--- src/rtl/sw_debounce_pkg.sv ---
// ----------------------------------------------------------------------------
// sw_debounce_pkg
// Shared types and constants for the N-channel switch debouncer.
//   state_e            : per-channel debounce FSM state (STABLE / CANDIDATE)
//   MIN_SYNC_STAGES    : smallest synchroniser depth that is accepted
//   MAX_SYNC_STAGES    : largest synchroniser depth that is accepted
//   MIN_STABLE_CYCLES  : smallest stable-time window that is accepted
// ----------------------------------------------------------------------------
package sw_debounce_pkg;

  // STABLE: sw_out agrees with the synchronised input.
  // CANDIDATE: the synchronised input differs and the difference is being timed.
  typedef enum logic {
    STABLE    = 1'b0,
    CANDIDATE = 1'b1
  } state_e;

  localparam int MIN_SYNC_STAGES   = 2;
  localparam int MAX_SYNC_STAGES   = 4;
  localparam int MIN_STABLE_CYCLES = 2;

endpackage : sw_debounce_pkg

--- src/rtl/sw_debounce_ch.sv ---
// ----------------------------------------------------------------------------
// sw_debounce_ch
// One switch channel: a synchroniser chain followed by a stable-time debounce
// FSM with a candidate counter and registered rise/fall strobes.
// Ports:
//   clk     : system clock
//   resetn  : asynchronous, active-low reset
//   sw_in   : raw asynchronous switch pin
//   sw_out  : debounced level
//   sw_rise : one-cycle pulse in the first cycle sw_out is 1 after being 0
//   sw_fall : one-cycle pulse in the first cycle sw_out is 0 after being 1
//   sw_busy : channel is timing a candidate change
// ----------------------------------------------------------------------------
module sw_debounce_ch
  import sw_debounce_pkg::*;
#(
  parameter int   SYNC_STAGES   = 2,
  parameter int   STABLE_CYCLES = 100000,
  parameter logic RESET_LEVEL   = 1'b0
) (
  input  logic clk,
  input  logic resetn,
  input  logic sw_in,
  output logic sw_out,
  output logic sw_rise,
  output logic sw_fall,
  output logic sw_busy
);

  localparam int CNT_W = $clog2(STABLE_CYCLES);
  localparam logic [CNT_W-1:0] CNT_LAST = CNT_W'(STABLE_CYCLES - 1);
  localparam logic [CNT_W-1:0] CNT_ONE  = CNT_W'(1);

  logic [SYNC_STAGES-1:0] sync_q;
  logic                   s;
  state_e                 state;
  logic [CNT_W-1:0]       cnt;

  // Plain shift chain into the clock domain; nothing combinational may sit
  // between these flops or metastability settling time is lost. The chain
  // resets to the channel's idle level so release does not look like an edge.
  always_ff @(posedge clk or negedge resetn) begin
    if (!resetn) begin
      sync_q <= {SYNC_STAGES{RESET_LEVEL}};
    end else begin
      sync_q <= {sync_q[SYNC_STAGES-2:0], sw_in};
    end
  end

  assign s = sync_q[SYNC_STAGES-1];

  // Debounce FSM. A change is accepted only once s has disagreed with sw_out
  // on STABLE_CYCLES consecutive samples: the sample that enters CANDIDATE
  // counts as the first, and the sample seen with cnt == STABLE_CYCLES-1 is
  // the last. Any agreeing sample in between throws the candidate away.
  // Strobes default low so each fires for exactly the cycle sw_out updates.
  always_ff @(posedge clk or negedge resetn) begin
    if (!resetn) begin
      state   <= STABLE;
      cnt     <= '0;
      sw_out  <= RESET_LEVEL;
      sw_rise <= 1'b0;
      sw_fall <= 1'b0;
    end else begin
      sw_rise <= 1'b0;
      sw_fall <= 1'b0;
      case (state)
        STABLE: begin
          if (s != sw_out) begin
            state <= CANDIDATE;
            cnt   <= CNT_ONE;
          end else begin
            cnt   <= '0;
          end
        end
        CANDIDATE: begin
          if (s == sw_out) begin
            state <= STABLE;
            cnt   <= '0;
          end else if (cnt == CNT_LAST) begin
            sw_out  <= s;
            sw_rise <= s;
            sw_fall <= ~s;
            state   <= STABLE;
            cnt     <= '0;
          end else begin
            cnt <= cnt + CNT_ONE;
          end
        end
        default: begin
          state <= STABLE;
          cnt   <= '0;
        end
      endcase
    end
  end

  assign sw_busy = (state == CANDIDATE);

endmodule : sw_debounce_ch

--- src/rtl/sw_debounce_nch.sv ---
// ----------------------------------------------------------------------------
// sw_debounce_nch
// N-channel switch conditioner placed between the raw switch pins and the
// switch event/IRQ controller. Each channel is synchronised and debounced
// independently and reports its clean level plus rise/fall strobes.
// Ports:
//   clk     : system clock (aclk at the parent)
//   resetn  : asynchronous, active-low reset (aresetn at the parent)
//   sw_in   : [N_CH] raw asynchronous switch pins
//   sw_out  : [N_CH] debounced levels
//   sw_rise : [N_CH] one-cycle pulse when sw_out goes 0->1
//   sw_fall : [N_CH] one-cycle pulse when sw_out goes 1->0
//   sw_busy : [N_CH] channel is timing a candidate change
// ----------------------------------------------------------------------------
module sw_debounce_nch
  import sw_debounce_pkg::*;
#(
  parameter int              N_CH          = 4,
  parameter int              SYNC_STAGES   = 2,
  parameter int              STABLE_CYCLES = 100000,
  parameter logic [N_CH-1:0] RESET_LEVEL   = '0
) (
  input  logic            clk,
  input  logic            resetn,
  input  logic [N_CH-1:0] sw_in,
  output logic [N_CH-1:0] sw_out,
  output logic [N_CH-1:0] sw_rise,
  output logic [N_CH-1:0] sw_fall,
  output logic [N_CH-1:0] sw_busy
);

  // Reject configurations the channel logic cannot honour: a single-flop
  // synchroniser is unsafe, and a one-cycle window leaves no room for the
  // candidate state.
  if (SYNC_STAGES < MIN_SYNC_STAGES || SYNC_STAGES > MAX_SYNC_STAGES) begin : g_bad_sync
    $error("sw_debounce_nch: SYNC_STAGES=%0d outside %0d..%0d",
           SYNC_STAGES, MIN_SYNC_STAGES, MAX_SYNC_STAGES);
  end
  if (STABLE_CYCLES < MIN_STABLE_CYCLES) begin : g_bad_stable
    $error("sw_debounce_nch: STABLE_CYCLES=%0d below %0d",
           STABLE_CYCLES, MIN_STABLE_CYCLES);
  end

  // One self-contained channel per switch; each gets its own slice of the
  // reset level so mixed idle polarities work.
  for (genvar i = 0; i < N_CH; i++) begin : g_ch
    sw_debounce_ch #(
      .SYNC_STAGES   (SYNC_STAGES),
      .STABLE_CYCLES (STABLE_CYCLES),
      .RESET_LEVEL   (RESET_LEVEL[i])
    ) u_ch (
      .clk     (clk),
      .resetn  (resetn),
      .sw_in   (sw_in[i]),
      .sw_out  (sw_out[i]),
      .sw_rise (sw_rise[i]),
      .sw_fall (sw_fall[i]),
      .sw_busy (sw_busy[i])
    );
  end

endmodule : sw_debounce_nch

--- config.mk ---
export PLATFORM = ihp-sg13g2
export DESIGN_NAME = sw_debounce_nch
export DESIGN_NICKNAME = d
export VERILOG_FILES = /design/src/rtl/sw_debounce_pkg.sv /design/src/rtl/sw_debounce_ch.sv /design/src/rtl/sw_debounce_nch.sv
export SDC_FILE = /design/constraint.sdc
export NUM_CORES = 1
export LEC_CHECK = 0
export ABC_AREA = 1
export ABC_CLOCK_PERIOD_IN_PS = 1300
export BUFFER_PORTS_ARGS = -buffer_cell sg13g2_buf_2
export CORE_ASPECT_RATIO = 1.25
export CORE_MARGIN = 20
export CORE_UTILIZATION = 54
export DETAILED_ROUTE_END_ITERATION = 10
export PLACE_DENSITY = 0.78
export SLEW_MARGIN = 10
export SYNTH_ARGS = -nofsm -noshare
export SYNTH_HDL_FRONTEND = slang
export SYNTH_SLANG_ARGS = --single-unit
export TNS_END_PERCENT = 50
--- constraint.sdc ---
create_clock -name clk -period 1.3 [get_ports clk]
set_input_delay 0.26 -clock clk [delete_from_list [all_inputs] [get_ports clk]]
set_output_delay 0.26 -clock clk [all_outputs]
set_load 0.02 [all_outputs]
-- Yosys cells after proc, flatten, opt, wreduce, memory -nomap -nowiden
Cells that the tools add are included.
Widths: inputs -> output; s select.
- word-level logic and storage cells: 112
- input bits: 6
- register bits: 92
- output and inout port bits: 16
- bitwise logic cells: 12
- add/sub/neg operators: 4
- reductions and logical operators: 4
- equal/unequal tests: 12
- mux-type cells: 56
- operators with widths (operator ; count):
    $mux 17 ; 8
    $pmux 17 s2 ; 4
    $add 17x1->17 const B ; 4
    $eq 17x17->1 const B ; 4
    $mux 1 ; 40
    $not 1->1 ; 12
    $reduce_and 3->1 ; 4
    $pmux 1 s2 ; 4
    $eq 1x1->1 ; 4
    $ne 1x1->1 ; 4

-- Logic depth before layout (Yosys ltp)
- depth in word-level cells: 4
- depth in mapped cells: 13
- mapped depth without buffers: 13

-- Modules after synthesis
A second synthesis with hierarchy kept.
- cells, all modules: 432
- area total of the unflattened synthesis: 7293.9 µm²
- by module, submodules not included (module ; sequential area each (µm²) ; area each (µm²) ; times used ; cells an instance):
    sw_debounce_ch ; 1126.7 ; 1823.5 ; 4 ; 108

-- Worst setup path before layout
Ideal clock, no wire load.
- kind: reg2reg
- from: register g_ch[3].u_ch.cnt[0]
- to: register g_ch[3].u_ch.cnt[16]
- arrival time: 1.280 ns
- cell stages (with the launch flop): 10
- setup slack: -0.098 ns
- data required time: 1.181 ns
- buffers on the path: 0
- library setup time: 0.119 ns
- clock period less this slack: 1.398 ns
- cell sequence: dfrbpq_1 -> nand2_2 -> nor3_2 -> nand4_1 -> nor3_2 -> nand4_1 -> nor3_2 -> nand3_1 -> nand2b_2 -> nor2b_2
- word-level cells in the longest chain between the ends: 4
- elaborated cells between the ends (all ways): 5
- classes of those cells: add/sub (1); eq/ne (1); mux (3)
- ends and longest elaborated chain (what ; line ; source):
    start, declared ; sw_debounce_ch.sv:37 ; logic [CNT_W-1:0] cnt;
    start signal, assigned ; sw_debounce_ch.sv:87 ; cnt <= cnt + CNT_ONE;
    $add 17x1->17 or $eq 17x17->1 (tied branches) ; sw_debounce_ch.sv:87, sw_debounce_ch.sv:80 ;
    $mux 17 (*) ; sw_debounce_ch.sv:80 ; end else if (cnt == CNT_LAST) begin
    $mux 17 (*) ; sw_debounce_ch.sv:77 ; if (s == sw_out) begin
    $pmux 17 s2 (*) ; sw_debounce_ch.sv:67 ; case (state)
Every way passes the cells marked *; elsewhere a longest branch is shown, timed or not.
A chain may end at the register's enable or synchronous reset.

-- Worst setup path in the final report
- from: register g_ch[1].u_ch.cnt[1]
- to: register g_ch[1].u_ch.cnt[16]
- word-level cells in the longest chain between the ends: 4
- elaborated cells between the ends (all ways): 5
- classes of those cells: add/sub (1); eq/ne (1); mux (3)
- ends and longest elaborated chain (what ; line):
    start, declared ; sw_debounce_ch.sv:37
    start signal, assigned ; sw_debounce_ch.sv:87
    $add 17x1->17 or $eq 17x17->1 (tied branches) ; sw_debounce_ch.sv:87, sw_debounce_ch.sv:80
    $mux 17 (*) ; sw_debounce_ch.sv:80
    $mux 17 (*) ; sw_debounce_ch.sv:77
    $pmux 17 s2 (*) ; sw_debounce_ch.sv:67
Marks and branches as above.

==> reports/qor.tcl <==
set qor(setup_tns_ps) -767
set qor(finalNetCount) 568
set qor(max-cap-violations) 0
set qor(viasPerCell) 5.84
set qor(diode_insertion_count_for_antenna_repair) 0
set qor(seqPwrFrac_pct) 67.4
set qor(clockPowerShare_pct) 30.0
set qor(max_clock_freq_ghz) 0.710
set qor(cts_tree) {done}
set qor(cts.clk_slew.worst_paths_ps) 40
set qor(first_drt_pass_iteration_count) 4
set qor(filler_cell_count) 580
set qor(criticalPathCategory) {reg -> reg}
set qor(mostFrequentLayoutCell) {sg13g2_dfrbpq_1}
set qor(num_vias) 3351
set qor(violations) {fanout limit, setup timing}
set qor(avgRoutedWirePerCell_um) 20.4
set qor(clkLatencyLatePin_ps) 340
set qor(initial_utilization_pct) 56.7
set qor(power_density_nw_per_um2) 642
set qor(vdd_ir_drop_max_v) 0.00715
set qor(critical-path-slowest-cell) {sg13g2_dfrbpq_2}
set qor(critPathArrivalTime_ps) 1620
set qor(ctsRootBufferMaster) {sg13g2_buf_4}
set qor(synth.distinct_cells) 22
set qor(switchingPower_uw) 814
set qor(worst_pin_slew_ps) 214
set qor(via_count_of_the_first_global_routing_pass) 3254
set qor(synth_warnings) 1
set qor(detailedPlacementHpwl_mm) 7.85
set qor(place.gp.congestion) 0.508
set qor(metal4_wirelength_um) 508
set qor(required_ps) 1510
set qor(grt_pass1_wl_mm) 19.1
set qor(min-delay-path-class) {reg -> reg}
set qor(timing.max_slew.rel_slack_pct) 91.5
set qor(ys_ff_latch) 92
set qor(io_buffer_count) 21
set qor(final-max-slew-violation-count) 0
set qor(grt_start_max_net_pins) 17
set qor(die_height_um) 171
set qor(setup.worst_path.start_class) {flip-flop}
set qor(tapcell.inserted) 0
set qor(internal_power_uw) 4930
set qor(switching_share_pct) 14.2
set qor(io_pins) 22
set qor(cts_inserted_buffers) 17
set qor(crit_path_max_fanout) 4
set qor(totalPowerFinal_uw) 5740
set qor(timing.clock.skew_ps) 4.36
set qor(rsz_0062_raised_after_global_routing) {yes}
set qor(antenna_violations_before_repair) 0
set qor(htreeDepth) 4
set qor(leakagePower_uw) 0.308
set qor(detail_route.wirelength_mm) 11.7
set qor(syn-mean-instance-area_um2) 16.7
set qor(final.period_utilization_pct) 108
set qor(drt-metal2-wl_mm) 6.66
set qor(syn_to_final_growth_pct) 21.5
set qor(critical_path.endpoint_type) {flip-flop}
set qor(placementRows) 33
set qor(standard_cell_core_area_um2) 13000
set qor(dieWidth_um) 144
set qor(globalRouteOverflowTotal) 0
set qor(drive_above_1_share_pct) 21.3
set qor(period_minus_slack_ps) 1410
set qor(endpoints_failing_setup) 16
set qor(worst_slack_ps) -109
set qor(wl_metal3_mm) 4.55
set qor(timing_hold_violations_final) 0
set qor(worstPathCellList) {nand2_2 -> nor2b_2 -> nand2_2 -> nor2_2 -> nand2_2 -> nor3_2 -> nand2_2 -> nor2_2 -> nand3_1 -> nor3_2 -> nand3_1 -> a21oi_1}
set qor(crit_path_frequent_cell) {sg13g2_nand2_2}
set qor(power.share.combinational_pct) 2.6
set qor(synth-seq-area-share_pct) 61.2
set qor(most-common-layout-cells) {86 x sg13g2_dfrbpq_1, 85 x sg13g2_buf_1, 75 x sg13g2_nor2_1}
set qor(drt_first_iter_violations) 169
set qor(dieArea_um2) 24600
set qor(status) {finished, violations left}
set qor(grt_usage_pct) 6.79
set qor(ant_nets) 0
set qor(clock_tree.buffer_depth) 2
set qor(synth_area_um2) 7360
set qor(cts_num_sinks) 92
set qor(crit_path_max_incr_delay_ps) 200
set qor(mapped_nets) 446
set qor(drt_drc_violations_left) 0
set qor(drv_fanout) 1
set qor(post_synth_inst_count) 440
==> flip-flops by register name, indices dropped and copies added (netlist names) <==
| register | cells |
|---|---|
| g_ch.u_ch.cnt | 68 |
| g_ch.u_ch.sw_out | 4 |
| g_ch.u_ch.sw_rise | 4 |
| g_ch.u_ch.sw_fall | 4 |
| g_ch.u_ch.sw_busy | 4 |
| g_ch.u_ch.sync_q | 8 |
==> cell usage after synthesis <==
cell,number,area (µm²)
sg13g2_dfrbpq_1,92,4510
sg13g2_nor2_1,84,610
sg13g2_inv_1,69,376
sg13g2_nor3_1,62,562
sg13g2_nand2_1,26,189
sg13g2_buf_1,16,116
sg13g2_nand4_1,12,131
sg13g2_nor2b_1,12,109
sg13g2_nor4_1,11,120
sg13g2_a21oi_1,10,90.7
sg13g2_nand3_1,10,90.7
sg13g2_nor3_2,10,163
sg13g2_o21ai_1,7,63.5
sg13g2_nand2_2,5,54.4
sg13g2_xnor2_1,4,58.1
sg13g2_and3_1,3,38.1
sg13g2_nand2b_1,2,18.1
sg13g2_and2_1,1,9.07
sg13g2_nand2b_2,1,14.5
sg13g2_nor2_2,1,10.9
sg13g2_nor2b_2,1,12.7
sg13g2_nor4_2,1,21.8
==> worst max-delay path, delay by kind of cell (launching register included) <==
family / cells / cell delay, ps
AO/OA/AOI/OAI: 1 / 70
flip-flops: 1 / 200
AND/OR/NAND/NOR: 11 / 1010
==> final cells by class <==
class / count / area (µm²) / area share (%)
Clock buffer: 27 / 464 / 5.19
Clock inverter: 4 / 21.8 / 0.243
Inverter: 69 / 379 / 4.24
Multi-Input combinational cell: 263 / 2580 / 28.8
Sequential cell: 92 / 4520 / 50.5
Timing Repair Buffer: 119 / 987 / 11.0
==> routing by layer <==
metal / GRT usage (%) / share of wire (%) / vias to the layer above
Metal5: 0 / 0 / -
Metal4: 0.115 / 4.3 / 0
Metal3: 9.04 / 39 / 95
Metal2: 19.5 / 57 / 1499
Metal1: - / - / 1757
==> cells by family after synthesis <==
family / after synthesis / share of synthesized area, %
simple gates: 242 / 29.2
flops: 92 / 61.2
buf+inv: 85 / 6.68
compound gates: 17 / 2.09
xor+xnor: 4 / 0.788
==> through the flow <==
| stage | setup slack (ps) | cells | util [%] | instance area (µm²) | hold slack (ps) |
|---|---|---|---|---|---|
| CTS | -57.2 | 558 | 66.8 | 8670 | 198 |
| finish | -109 | 574 | 68.9 | 8950 | 197 |
| global route | -215 | 574 | 68.9 | 8950 | 204 |
| floorplan | -88.1 | 440 | - | 7400 | 184 |
| global placement | -0.0110 | 502 | 60.9 | 7910 | 184 |
| detailed placement | -80.7 | 502 | 60.9 | 7910 | 188 |
==> power groups by stage <==
stage	Sequential, µW	Clock [µW]	Combinational (µW)
6_report	3870	1720	147
5_1_grt	3870	1880	164
4_1_cts	3870	1760	143
3_5_place_dp	3910	0	134
3_3_place_gp	3910	0	130
2_1_floorplan	3910	0	52.0
==> final timing paths <==
| path | startpoint | to | slack (ps) | cells past startpoint |
|---|---|---|---|---|
| min reg2reg | g_ch[0].u_ch.sync_q[0] | g_ch[0].u_ch.sync_q[1] | 200 | 0 |
| min | g_ch[0].u_ch.sync_q[0] | g_ch[0].u_ch.sync_q[1] | 200 | 0 |
| max in group asynchronous | resetn | g_ch[2].u_ch.sw_busy | 720 | 3 |
| max reg2reg | g_ch[1].u_ch.cnt[1] | g_ch[1].u_ch.cnt[16] | -110 | 12 |
| min in group asynchronous | resetn | g_ch[1].u_ch.sw_fall | 240 | 2 |
| max | g_ch[1].u_ch.cnt[1] | g_ch[1].u_ch.cnt[16] | -110 | 12 |
==> repair_timing <==
item	4_1_cts	5_1_grt
pin swaps	9	15
resized for setup	12	40
endpoints found under the setup margin	17	30
hold endpoints to repair	4	0
setup buffers	21	23
hold buffers	4	0
(Power assumes the default switching activity.)
